<file path="config.mk">
export PLATFORM = asap7
export DESIGN_NAME = rename_alias_table_flat
export DESIGN_NICKNAME = d
export VERILOG_FILES = /design/src/rtl/rename_alias_table_if.sv /design/src/rtl/rename_alias_table.sv /design/src/flat_wrapper.sv
export SDC_FILE = /design/constraint.sdc
export NUM_CORES = 1
export LEC_CHECK = 0
export BUFFER_PORTS_ARGS = -buffer_cell BUFx2_ASAP7_75t_R
export CAP_MARGIN = 30
export CELL_PAD_IN_SITES_DETAIL_PLACEMENT = 1
export CELL_PAD_IN_SITES_GLOBAL_PLACEMENT = 1
export CORE_AREA = 1 1 34.4 34.6
export CORNER = BC
export CTS_BUF_LIST = BUFx8_ASAP7_75t_R BUFx16f_ASAP7_75t_R
export CTS_CLUSTER_SIZE = 14
export DETAILED_ROUTE_END_ITERATION = 6
export DIE_AREA = 0 0 35.4 35.6
export PLACE_DENSITY_LB_ADDON = 0.1
export SYNTH_ARGS = -nofsm -noshare
export SYNTH_HDL_FRONTEND = slang
export SYNTH_SLANG_ARGS = --single-unit
</file>
<file path="constraint.sdc">
# times in ps, capacitances in fF
create_clock -name clk -period 1085 [get_ports clk]
set_input_delay 217 -clock clk [delete_from_list [all_inputs] [get_ports clk]]
set_output_delay 217 -clock clk [all_outputs]
set_load 1 [all_outputs]
</file>
<file path="src/rtl/rename_alias_table_if.sv">
// Dispatch-side bundle for the rename alias table: source lookups, rename, retire, wakeup and flush.
// Master drives the requests and reads the lookups; slave is the table.
interface rename_alias_table_if #(
    parameter int N_ARF        = 32,
    parameter int ROB_ID_WIDTH = 4,
    parameter int N_WB         = 2
);
    localparam int A  = $clog2(N_ARF);
    localparam int R  = ROB_ID_WIDTH;
    localparam int CW = $clog2(N_ARF + 1);

    logic [A-1:0]      rs1;
    logic [A-1:0]      rs2;
    logic              src1_spec;
    logic [R-1:0]      src1_rob_id;
    logic              src1_ready;
    logic              src2_spec;
    logic [R-1:0]      src2_rob_id;
    logic              src2_ready;

    logic              rename_valid;
    logic [A-1:0]      rename_rd;
    logic [R-1:0]      rename_rob_id;

    logic              retire_valid;
    logic [A-1:0]      retire_arf_id;
    logic [R-1:0]      retire_rob_id;

    logic [N_WB-1:0]   wb_valid;
    logic [N_WB*R-1:0] wb_rob_id;

    logic              flush;
    logic [CW-1:0]     spec_count;

    modport master (
        output rs1, rs2, rename_valid, rename_rd, rename_rob_id,
               retire_valid, retire_arf_id, retire_rob_id, wb_valid, wb_rob_id, flush,
        input  src1_spec, src1_rob_id, src1_ready, src2_spec, src2_rob_id, src2_ready, spec_count
    );

    modport slave (
        input  rs1, rs2, rename_valid, rename_rd, rename_rob_id,
               retire_valid, retire_arf_id, retire_rob_id, wb_valid, wb_rob_id, flush,
        output src1_spec, src1_rob_id, src1_ready, src2_spec, src2_rob_id, src2_ready, spec_count
    );
endinterface

</file>
<file path="src/rtl/rename_alias_table.sv">
// Register alias table with per-entry ROB tag and ready bit; lookups are combinational (pre-update state),
// updates land on the next edge. No backpressure: every rename/retire/wakeup is accepted in its cycle.
module rename_alias_table #(
    parameter int N_ARF        = 32,
    parameter int ROB_ID_WIDTH = 4,
    parameter int N_WB         = 2,
    parameter bit BYPASS       = 1'b1
) (
    input  logic               clk,
    input  logic               rst_aL,
    rename_alias_table_if.slave rat
);
    localparam int A  = $clog2(N_ARF);
    localparam int R  = ROB_ID_WIDTH;
    localparam int CW = $clog2(N_ARF + 1);
    localparam logic [N_ARF-1:0] BIT0 = 1;

    logic [N_ARF-1:0] spec_q;
    logic [N_ARF-1:0] rdy_q;
    logic [R-1:0]     tag_q [N_ARF];
    logic [CW-1:0]    count_q;

    logic [N_ARF-1:0] wake;
    logic [N_ARF-1:0] ren_hot;
    logic [N_ARF-1:0] ret_hot;
    logic             ren_en;
    logic             ret_en;
    logic             inc;
    logic             dec;
    logic [CW-1:0]    count_d;

    function automatic logic wb_hit(input logic [R-1:0]      t,
                                    input logic [N_WB-1:0]   vld,
                                    input logic [N_WB*R-1:0] ids);
        logic hit;
        hit = 1'b0;
        for (int p = 0; p < N_WB; p++) begin
            if (vld[p] && ids[p*R +: R] == t) hit = 1'b1;
        end
        return hit;
    endfunction

    // Source lookups: x0 is forced to an always-ready architectural value.
    always_comb begin
        rat.src1_spec   = 1'b0;
        rat.src1_rob_id = '0;
        rat.src1_ready  = 1'b1;
        rat.src2_spec   = 1'b0;
        rat.src2_rob_id = '0;
        rat.src2_ready  = 1'b1;
        if (rat.rs1 != '0 && spec_q[rat.rs1]) begin
            rat.src1_spec   = 1'b1;
            rat.src1_rob_id = tag_q[rat.rs1];
            rat.src1_ready  = rdy_q[rat.rs1] ||
                              (BYPASS && wb_hit(tag_q[rat.rs1], rat.wb_valid, rat.wb_rob_id));
        end
        if (rat.rs2 != '0 && spec_q[rat.rs2]) begin
            rat.src2_spec   = 1'b1;
            rat.src2_rob_id = tag_q[rat.rs2];
            rat.src2_ready  = rdy_q[rat.rs2] ||
                              (BYPASS && wb_hit(tag_q[rat.rs2], rat.wb_valid, rat.wb_rob_id));
        end
    end

    assign rat.spec_count = count_q;

    always_comb begin
        for (int i = 0; i < N_ARF; i++) begin
            wake[i] = spec_q[i] && wb_hit(tag_q[i], rat.wb_valid, rat.wb_rob_id);
        end
    end

    always_comb begin
        ren_en  = rat.rename_valid && rat.rename_rd != '0;
        ret_en  = rat.retire_valid && rat.retire_arf_id != '0 &&
                  spec_q[rat.retire_arf_id] && tag_q[rat.retire_arf_id] == rat.retire_rob_id;
        ren_hot = ren_en ? (BIT0 << rat.rename_rd) : '0;
        ret_hot = ret_en ? (BIT0 << rat.retire_arf_id) : '0;
        inc     = ren_en && !spec_q[rat.rename_rd];
        // A rename onto the retiring entry keeps it speculative, so the count does not drop.
        dec     = ret_en && !(ren_en && rat.rename_rd == rat.retire_arf_id);
        count_d = count_q + CW'(inc) - CW'(dec);
    end

    always_ff @(posedge clk or negedge rst_aL) begin
        if (!rst_aL) begin
            spec_q  <= '0;
            rdy_q   <= '0;
            count_q <= '0;
            for (int i = 0; i < N_ARF; i++) tag_q[i] <= '0;
        end else if (rat.flush) begin
            spec_q  <= '0;
            rdy_q   <= '0;
            count_q <= '0;
            for (int i = 0; i < N_ARF; i++) tag_q[i] <= '0;
        end else begin
            count_q <= count_d;
            for (int i = 0; i < N_ARF; i++) begin
                if (ren_hot[i]) begin
                    spec_q[i] <= 1'b1;
                    tag_q[i]  <= rat.rename_rob_id;
                    rdy_q[i]  <= 1'b0;
                end else if (ret_hot[i]) begin
                    spec_q[i] <= 1'b0;
                    tag_q[i]  <= '0;
                    rdy_q[i]  <= 1'b0;
                end else if (wake[i]) begin
                    rdy_q[i]  <= 1'b1;
                end
            end
        end
    end

    always @(posedge clk) begin
        if (rst_aL && !rat.flush) begin
            assert (!(inc && !dec && count_q == CW'(N_ARF - 1)));
            assert (!(dec && !inc && count_q == '0));
        end
    end
endmodule

</file>
<file path="src/flat_wrapper.sv">
// flat-port wrapper written by rule: the top's interface ports become plain ports
module rename_alias_table_flat 
#(
    parameter int N_ARF        = 32,
    parameter int ROB_ID_WIDTH = 4,
    parameter int N_WB         = 2,
    parameter bit BYPASS       = 1'b1
)
  (clk, rst_aL, rat_rs1, rat_rs2, rat_rename_valid, rat_rename_rd, rat_rename_rob_id, rat_retire_valid, rat_retire_arf_id, rat_retire_rob_id, rat_wb_valid, rat_wb_rob_id, rat_flush, rat_src1_spec, rat_src1_rob_id, rat_src1_ready, rat_src2_spec, rat_src2_rob_id, rat_src2_ready, rat_spec_count);
  rename_alias_table_if #(.N_ARF(N_ARF), .ROB_ID_WIDTH(ROB_ID_WIDTH), .N_WB(N_WB)) rat_i ();
  input  logic clk;
  input  logic rst_aL;
  input wire logic [$bits(rat_i.rs1)-1:0] rat_rs1;
  input wire logic [$bits(rat_i.rs2)-1:0] rat_rs2;
  input wire logic [$bits(rat_i.rename_valid)-1:0] rat_rename_valid;
  input wire logic [$bits(rat_i.rename_rd)-1:0] rat_rename_rd;
  input wire logic [$bits(rat_i.rename_rob_id)-1:0] rat_rename_rob_id;
  input wire logic [$bits(rat_i.retire_valid)-1:0] rat_retire_valid;
  input wire logic [$bits(rat_i.retire_arf_id)-1:0] rat_retire_arf_id;
  input wire logic [$bits(rat_i.retire_rob_id)-1:0] rat_retire_rob_id;
  input wire logic [$bits(rat_i.wb_valid)-1:0] rat_wb_valid;
  input wire logic [$bits(rat_i.wb_rob_id)-1:0] rat_wb_rob_id;
  input wire logic [$bits(rat_i.flush)-1:0] rat_flush;
  output wire logic [$bits(rat_i.src1_spec)-1:0] rat_src1_spec;
  output wire logic [$bits(rat_i.src1_rob_id)-1:0] rat_src1_rob_id;
  output wire logic [$bits(rat_i.src1_ready)-1:0] rat_src1_ready;
  output wire logic [$bits(rat_i.src2_spec)-1:0] rat_src2_spec;
  output wire logic [$bits(rat_i.src2_rob_id)-1:0] rat_src2_rob_id;
  output wire logic [$bits(rat_i.src2_ready)-1:0] rat_src2_ready;
  output wire logic [$bits(rat_i.spec_count)-1:0] rat_spec_count;
  assign rat_i.rs1 = rat_rs1;
  assign rat_i.rs2 = rat_rs2;
  assign rat_i.rename_valid = rat_rename_valid;
  assign rat_i.rename_rd = rat_rename_rd;
  assign rat_i.rename_rob_id = rat_rename_rob_id;
  assign rat_i.retire_valid = rat_retire_valid;
  assign rat_i.retire_arf_id = rat_retire_arf_id;
  assign rat_i.retire_rob_id = rat_retire_rob_id;
  assign rat_i.wb_valid = rat_wb_valid;
  assign rat_i.wb_rob_id = rat_wb_rob_id;
  assign rat_i.flush = rat_flush;
  assign rat_src1_spec = rat_i.src1_spec;
  assign rat_src1_rob_id = rat_i.src1_rob_id;
  assign rat_src1_ready = rat_i.src1_ready;
  assign rat_src2_spec = rat_i.src2_spec;
  assign rat_src2_rob_id = rat_i.src2_rob_id;
  assign rat_src2_ready = rat_i.src2_ready;
  assign rat_spec_count = rat_i.spec_count;
  rename_alias_table #(.N_ARF(N_ARF), .ROB_ID_WIDTH(ROB_ID_WIDTH), .N_WB(N_WB), .BYPASS(BYPASS)) u_core (.clk(clk), .rst_aL(rst_aL), .rat(rat_i));
endmodule
</file>
Yosys cells after proc, flatten, opt, wreduce, memory -nomap -nowiden

Index checks and enable logic that the tools add are counted.

Flip-flop bits (word level): 198
Bits in latches: 0
Bits in writable memories: 0
ROM bits: 0
Input bits: 43
Output and inout port bits: 18
Word-level logic and storage cells: 689
Memories: 0

Add/subtract/negate cells: 2
$mul: 0
Divide/modulo/power cells: 0
$lt $le $gt $ge: 7
Equality and inequality tests: 70
Shift-type cells: 2
Muxes and demuxes: 327
Bitwise operators: 3
Reductions and logical operators: 181

Operators with widths:

| operator               | count |
|---|---|
| $mux W4                | 72 |
| $eq A4 B4 Y1           | 69 |
| $mux W1                | 240 |
| $mux W128              | 1 |
| $mux W32               | 4 |
| $reduce_bool A4 Y1     | 32 |
| $logic_and A1 B1 Y1    | 109 |
| $reduce_bool A3 Y1     | 32 |
| $shl A1 B5 Y32 const A | 2 |
| $bmux W4 S5            | 3 |
| $bmux W1 S5            | 6 |
| $lt A5 B6 Y1 const B   | 4 |
| $reduce_bool A5 Y1     | 4 |
| $ge A6 B6 Y1 const B   | 3 |
| $not A5 Y6             | 3 |
| $add A6 B1 Y6          | 1 |
| $mux W6                | 1 |
| $sub A6 B1 Y6          | 1 |
| $eq A5 B5 Y1           | 1 |
| $logic_not A1 Y1       | 2 |
| $logic_or A1 B1 Y1     | 2 |

Longest topological paths before layout

Gate-level depths: netlist (run 1).

Word-level depth: 11
Gate-level depth with buffers: 17
Gate-level depth less buffers: 14

Worst setup path before layout (run 1)

OpenSTA, ideal clock, no wires.

Path type: in2out
Start point: input rat_rs2[0]
End point: output rat_src2_ready
Data arrival time: 452.7 ps
Required time: 868.0 ps
Setup slack: 415.3 ps
Cell stages on the path: 11
Buffers on the path: 3
Cells stage by stage: BUFx2 > BUFx2 > BUFx2 > NAND2x1 > OA211x2 > OR3x1 > AO32x1 > OA21x2 > XNOR2x2 > AND4x1 > AO221x1

Word-level cells in the longest chain between the ends: 11
Elaborated cells between the ends (all ways): 19
Classes of those cells: eq/ne: 2; mux: 11; bitwise: 1; reduce/logical: 5

RTL lines:

| element                                    | line                     | RTL |
|---|---|---|
| start: declaration                         | flat_wrapper.sv:14       | `input wire logic [$bits(rat_i.rs2)-1:0] rat_rs2;` |
| $not A5 Y6 (implied by the code)           | rename_alias_table.sv:61 | `(BYPASS && wb_hit(tag_q[rat.rs2], rat.wb_valid, rat.wb_rob_id));` |
| $bmux W4 S5                                | rename_alias_table.sv:61 |  |
| $mux W4 (implied by the code) (2 in a row) | rename_alias_table.sv:61 |  |
| $eq A4 B4 Y1                               | rename_alias_table.sv:38 | `if (vld[p] && ids[p*R +: R] == t) hit = 1'b1;` |
| $logic_and A1 B1 Y1                        | rename_alias_table.sv:38 |  |
| $mux W1 (2 in a row)                       | rename_alias_table.sv:38 |  |
| $mux W1                                    | rename_alias_table.sv:57 | `if (rat.rs2 != '0 && spec_q[rat.rs2]) begin` |
| $logic_or A1 B1 Y1                         | rename_alias_table.sv:60 | `rat.src2_ready = rdy_q[rat.rs2] \|\|` |
| $mux W1 (*)                                | rename_alias_table.sv:57 |  |
| end: declaration                           | flat_wrapper.sv:29       | `output wire logic [$bits(rat_i.src2_ready)-1:0] rat_src2_ready;` |

Every way passes the cells marked *; elsewhere a longest branch is shown, timed or not. The select of a mux whose other input is x is not followed.

Worst setup path in the final report (run 1)

Start point: input rat_rs1[1]
End point: output rat_src1_ready

Word-level cells in the longest chain between the ends: 11
Elaborated cells between the ends (all ways): 19
Classes of those cells: eq/ne: 2; mux: 11; bitwise: 1; reduce/logical: 5

RTL lines:

| element                                    | line                     | RTL |
|---|---|---|
| start: declaration                         | flat_wrapper.sv:13       | `input wire logic [$bits(rat_i.rs1)-1:0] rat_rs1;` |
| $not A5 Y6 (implied by the code)           | rename_alias_table.sv:55 | `(BYPASS && wb_hit(tag_q[rat.rs1], rat.wb_valid, rat.wb_rob_id));` |
| $bmux W4 S5                                | rename_alias_table.sv:55 |  |
| $mux W4 (implied by the code) (2 in a row) | rename_alias_table.sv:55 |  |
| $eq A4 B4 Y1                               | rename_alias_table.sv:38 |  |
| $logic_and A1 B1 Y1                        | rename_alias_table.sv:38 |  |
| $mux W1 (2 in a row)                       | rename_alias_table.sv:38 |  |
| $mux W1                                    | rename_alias_table.sv:51 | `if (rat.rs1 != '0 && spec_q[rat.rs1]) begin` |
| $logic_or A1 B1 Y1                         | rename_alias_table.sv:54 | `rat.src1_ready = rdy_q[rat.rs1] \|\|` |
| $mux W1 (*)                                | rename_alias_table.sv:51 |  |
| end: declaration                           | flat_wrapper.sv:26       | `output wire logic [$bits(rat_i.src1_ready)-1:0] rat_src1_ready;` |

Marked as above.

==> results of run 1 <==
-- critical path: stages --
cell and delay [ps]:
BUFx2 11, BUFx6f 15, BUFx16f 28, INVx1 75
OA211x2 56, OR3x1 22, AND3x1 14, OR3x1 20
AND2x2 18, XNOR2x2 22, AND5x1 30, OR3x1 15
BUFx2 14
-- per-layer routing --
| metal | vias to the layer above | track usage [%] | wire [um] |
|---|---|---|---|
| M6 | 0 | 0 | 0 |
| M3 | 1385 | 23.6 | 6070 |
| M2 | 14900 | 27.8 | 5290 |
| M1 | 7765 | - | - |
| M7 | - | 0 | 0 |
| M4 | 115 | 2.50 | 847 |
| M5 | 0 | 1.63 | 194 |
-- registers in the layout, indices dropped and copies added (netlist names) --
name	flops
u_core.rat.spec_count	6
u_core.tag_q	124
u_core.spec_q	31
u_core.rdy_q	32
-- metrics by stage --
| stage | instance area [um2] | power (W) | util [%] | setup WS, ps |
|---|---|---|---|---|
| finish | 292 | 0.000666 | 26.1 | 256 |
| global route | 292 | 0.000688 | 26.1 | 259 |
| CTS | 292 | 0.000670 | 26.1 | 271 |
| detailed placement | 285 | 0.000388 | 25.5 | 271 |
| global placement | 285 | 0.000388 | 25.5 | 270 |
| floorplan | 285 | 0.000338 | - | 415 |
-- placed cells by master (no fill, tap or decap), drive strengths merged, types with 92 or more instances in the layout --
cell	instances
DFFASRHQN	193
XOR2	249
BUF	103
INV	225
NAND2	243
AND3	92
OA211	223
OR3	128
TIEHI	193
AO32	99
-- where the power goes --
part / total (W) / internal (W) / switching (W)
Combinational: 0.000231 / 0.000104 / 0.000127
Clock: 0.000278 / 0.000150 / 0.000128
Sequential: 0.000157 / 0.000151 / 0.00000544
-- area by class of cell --
type	instances	area [um2]
multi-input cells	1565	178
clock inverters	15	1.14
fillers	5791	825
repair buffers	86	7.13
inverters	210	9.23
flip-flops and latches	193	73.2
well taps	311	9.07
clock buffers	17	5.31
tie cells	193	8.44
-- synthesized netlist by cell type (all sizes together) (6+ instances only) --
master	n
AO32	99
AOI221	8
NAND2	243
OA211	223
OA33	8
OA21	53
AOI21	14
INV	210
AO31	6
OAI21	12
NOR2	58
DFFASRHQN	193
AND2	71
AND5	65
AO22	38
XNOR2	28
AND4	11
AO21	70
OR2	10
XOR2	249
AOI211	7
OR4	27
BUF	210
AO221	20
AND3	92
OR3	128
-- logic make-up after synthesis --
family,count (synthesis)
buffers and inverters,420
AO/OA/AOI/OAI,572
adder cells (fa/ha/maj),1
flip-flops,193
XOR/XNOR,277
other,1
AND/OR/NAND/NOR,715
-- worst min path at each step --
stage / from / end / cells after the start
after global placement: u_core.rdy_q[0] / u_core.rdy_q[0] / 1
final: u_core.rdy_q[0] / u_core.rdy_q[0] / 1
after floorplan: u_core.rdy_q[0] / u_core.rdy_q[0] / 1
after CTS: u_core.rdy_q[0] / u_core.rdy_q[0] / 1
after detailed placement: u_core.rdy_q[0] / u_core.rdy_q[0] / 1
after global routing: u_core.rdy_q[0] / u_core.rdy_q[0] / 1
==> results.tsv, run 1 <==
stage	metric	value	unit
status	status	completed	
clock_network	Root Driver	BUFx8	
clock_network	clock sink count	193	
setup_path	Crit path arrival time	612	ps
finish	Finished Layout Cells	2590	
setup_path	Crit. End Element	output port	
synth	Mapped Avg Cell Area	0.127	um2
synth	xor and xnor area share after synthesis	16.1	%
clock_network	Num CTS Buffers	17	
setup_path	WP data required	868	ps
timing	Final Max Tran Viols	0	
global_routing	number of global-route vias before repair	20200	
synth	Simple-Gate Fraction of Synth Area	23.8	%
timing	Hold Fails Final Rpt	0	
route	detailed-route wire length per cell	4.79	um
synth	Post-synth ARST share	100	%
timing	slew at the pin with the worst max-slew slack	233	ps
synth	Synth area leaders	DFFASRHQNx1 26%, XOR2x2 14%, OA211x2 9.4%, NAND2x1 7.7%, BUFx2 5.2%	
clock_network	H-tree Lvls	4	
placement	Post-DP HPWL	8.51	mm
synth	post-synth top area share	26.4	%
synth	Seq/Total Area, Yosys	26.4	%
timing	setup tns final	0	ps
setup_path	crit path capture	rat_src1_ready	
power	Leakage	174	nW
setup_path	critical path class	input port to output port	
floorplan	Die X	35.4	um
floorplan	Ports	61	
setup_path	Crit Path Max Fanout	61	
synth	Adder-Cell Fraction of Synth Area	0.0738	%
clock_network	Skew-Pair Late Insertion Delay	72	ps
setup_path	flop2flop setup slack	635	ps
timing	post-route clock period utilization	76.4	%
job	max-cap viol count	0	
synth	Yosys cell types	46	
floorplan	site row count	124	
setup_path	Worst R2R End	u_core.rat.spec_count[4]	
synth	Syn Inst Count	2179	
timing	Worst slew margin	27.2	%
synth	#FFs+latches synth	193	
timing	fmax	1210	MHz
synth	Mapped Area	277	um2
route	DRC	0	
global_routing	largest net degree at the start of global routing	111	
synth	largest area contributor in the netlist	DFFASRHQNx1	
synth	Compound-Gate Fraction of Synth Area	24.6	%
timing	fin crit period	829	ps
power	Worst VDD drop	1.10	mV
finish	# diodes	0	
route	final wirelength	12.4	mm
route	Final ANT Viol Nets	0	
floorplan	Core Area	0.00112	mm2
clock_network	CTS clk-pin slew, worst paths	12	ps
placement	# port buffers	60	
floorplan	die area	0.00126	mm2
route	Detailed Routing Iterations Pass 1	5	
clock_network	clk buf depth	2	
power	P per Cell Area	2280	mW/mm2
synth	synth warn	1	
timing	clk_skew	12.4	ps
clock_network	postcts setup bufs	0	
global_routing	global-route wire length before repair	16.3	mm
synth	ys flop type	DFFASRHQNx1	
placement	global placer's final weighted congestion	0.603	
finish	area grow syn2layout	5.49	%
route	vias per std cell	9.33	
setup_path	Setup crit start kind	input port	
placement	cell count after placement	2557	
floorplan	die height	35.6	um
route	via count	24200	
clock_network	TritonCTS clock tree	built	
setup_path	worst r2r src	u_core.tag_q[17]	
timing	Fin Hold WS	41.8	ps
global_routing	gr ovfl total	0	
timing	Setup-failing EPs final	0	
floorplan	Initial Utilization	24.8	%
setup_path	Worst setup startpoint	rat_rs1[1]	
global_routing	GRT Total Usage	11.5	%
setup_path	R2R cell count	14	
min_path	HP Class	flip-flop to flip-flop	
finish	Final nets	2310	
finish	share of layout cells above drive strength 1	34.6	%
synth	largest family of logic cells by synthesized area	compound AO/OA/AOI/OAI gates	
route	drt initial violations	678	
clock_network	hold_buf cts	0	
timing	RSZ-0062 raised after global routing	false	
clock_network	PostCTS Resize Cnt	0	
No activity file was read; power rests on OpenSTA's default activity.
==> run 2, diff against run 1 <==
==> constraint.sdc (replaced) <==
# times in ps, capacitances in fF
create_clock -name clk -period 730 [get_ports clk]
set_input_delay 146 -clock clk [delete_from_list [all_inputs] [get_ports clk]]
set_output_delay 146 -clock clk [all_outputs]
set_load 1 [all_outputs]
==> results.tsv, run 2 (synthesis gave the netlist of run 1 again) <==
stage	metric	value	unit	change
finish	area grow syn2layout	6.22	%	
floorplan	Die X	35.4	um	unchanged
floorplan	die height	35.6	um	unchanged
timing	fin crit period	626	ps	
route	final wirelength	12.5	mm	+0.96%
timing	fmax	1600	MHz	
floorplan	Core Area	0.00112	mm2	unchanged
placement	Post-DP HPWL	8.67	mm	+1.9%
floorplan	die area	0.00126	mm2	unchanged
finish	Final Instance Area	294	um2	+0.68%
floorplan	Initial Utilization	24.8	%	unchanged
min_path	HP Class	flip-flop to flip-flop		
setup_path	Crit. End Element	output port		
setup_path	Critical-path top delay cell	OA211x2		
finish	biggest regs	u_core.tag_q: 124 flops, u_core.rdy_q: 32 flops, u_core.spec_q: 31 flops		
timing	Final Max Tran Viols	0		unchanged
timing	worst setup margin	104	ps	-152 ps
global_routing	global-route wire length before repair	16.5	mm	+1.1%
timing	Setup-failing EPs final	0		unchanged
floorplan	Ports	61		unchanged
finish	share of layout cells above drive strength 1	35.1	%	+0.48 points
setup_path	most used cell, CP	OR3x1		
clock_network	PostCTS Resize Cnt	0		unchanged
timing	setup tns final	0	ps	unchanged
placement	dpl cell area	287	um2	+0.71%
timing	post-route clock period utilization	85.8	%	
route	DRC	0		unchanged
timing	Worst slew margin	14.8	%	-12 points
route	Detailed Routing Iterations Pass 1	5		unchanged
setup_path	Crit path arrival time	480	ps	-132 ps
status	status	completed		
clock_network	hold_buf cts	0		unchanged
power	Leakage	176	nW	+0.97%
route	detailed-route wire length per cell	4.80	um	+0.30%
finish	Largest register FFs	124		unchanged
clock_network	TritonCTS clock tree	built		
route	vias per std cell	9.44		+1.2%
job	max-cap viol count	0		unchanged
route	Final ANT Viol Nets	0		unchanged
power	Design Power	0.00101	W	+51%
setup_path	worst path buffer plus inverter count	3		-2
setup_path	largest stage delay on the critical path	56	ps	-19 ps
finish	commonest non-fill, non-tap cell in the layout	XOR2x2		
placement	# port buffers	60		unchanged
placement	dpl ws	115	ps	-156 ps
setup_path	worst-path cell chain	BUFx2 > BUFx3 > OA211x2 > OR3x1 > AND3x1 > OR3x1 > AND2x2 > XNOR2x2 > AND5x1 > OR3x1 > BUFx2		
timing	slew at the pin with the worst max-slew slack	273	ps	+39.7 ps
clock_network	clock sink count	193		unchanged
global_routing	largest net degree at the start of global routing	72		-35%
timing	RSZ-0062 raised after global routing	false		
setup_path	cell family with most CP delay	simple AND/OR/NAND/NOR gates		
clock_network	Num CTS Buffers	17		unchanged
global_routing	gr ovfl total	0		unchanged
power	P per Cell Area	3420	mW/mm2	+50%
clock_network	CTS clk-pin slew, worst paths	12	ps	about the same
timing	clk_skew	9.42	ps	-2.95 ps
timing	Hold Fails Final Rpt	0		unchanged
finish	Final nets	2328		+0.78%
clock_network	Root Driver	BUFx8		
clock_network	Skew-Pair Late Insertion Delay	69	ps	-3 ps
setup_path	critical path class	input port to output port		
finish	most frequent cells in the layout	249 x XOR2x2, 243 x NAND2x1, 223 x OA211x2, 211 x INVx1		
route	via count	24600		+1.9%
clock_network	postcts setup bufs	0		unchanged
setup_path	Crit Path Max Fanout	59		-3.3%
power	Worst VDD drop	1.88	mV	+71%
setup_path	Setup crit start kind	input port		
setup_path	WP data required	584	ps	-284 ps
clock_network	H-tree Lvls	4		unchanged
placement	global placer's final weighted congestion	0.602		about the same
timing	Fin Hold WS	41.4	ps	-0.367 ps
clock_network	clk buf depth	2		unchanged
finish	# diodes	0		unchanged
global_routing	number of global-route vias before repair	20700		+2.2%
floorplan	site row count	124		unchanged
finish	Largest Register	u_core.tag_q		
route	drt initial violations	689		+1.6%
global_routing	GRT Total Usage	11.6	%	+0.11 points
[run 2: changes by cell type in the layout (fill, tap and decap cells not counted), sizes merged]
cell  previous run  this run
BUF            103       125
INV            225       220
[run 2: final cells by class]
| cell class | count | area, um2 |
|---|---|---|
| fill | 5793 | 823 |
| multi-input combinational | 1565 | 178 |
| sequential | 193 | 73.2 |
| inverter | 210 | 9.23 |
| tap | 311 | 9.07 |
| timing repair buffer | 104 | 8.82 |
| tie | 193 | 8.44 |
| clock buffer | 21 | 6.01 |
| clock inverter | 10 | 0.744 |
[run 2: report_power, final]
| group | switching [W] | leakage [nW] | internal [W] |
|---|---|---|---|
| logic | 0.000192 | 150 | 0.000154 |
| clock network | 0.000185 | 6.49 | 0.000242 |
| registers | 0.00000801 | 19.2 | 0.000225 |
[run 2: worst paths after layout]
path | endpoint | cells past startpoint | slack (ps) | start
max reg2reg | u_core.rat.spec_count[4] | 14 | 301 | u_core.tag_q[17]
min reg2reg | u_core.rdy_q[0] | 1 | 41 | u_core.rdy_q[0]
max in group asynchronous | u_core.tag_q[106] | 2 | 482 | rst_aL
min | u_core.rdy_q[0] | 1 | 41 | u_core.rdy_q[0]
max | rat_src1_ready | 11 | 104 | rat_rs1[1]
min in group asynchronous | u_core.rdy_q[28] | 1 | 104 | rst_aL
[run 2: stage by stage]
| stage | std cells | util, % |
|---|---|---|
| after CTS | 2607 | 26.3 |
| after detailed placement | 2576 | 25.7 |
| final | 2607 | 26.3 |
| after global placement | 2576 | 25.7 |
| after global routing | 2607 | 26.3 |
| after floorplan | 2371 | - |
[run 2: layer usage]
metal  wire length (um)  vias up  GRT usage (%)  part of all wire, %
M7                    0        -              0                    0
M6                    0        0              0                    0
M5                  243        0           2.02                  1.9
M4                  882      147           2.39                  7.0
M3                 6030     1558           23.4                   48
M2                 5370    15100           28.3                   43
M1                    -     7800              -                    -
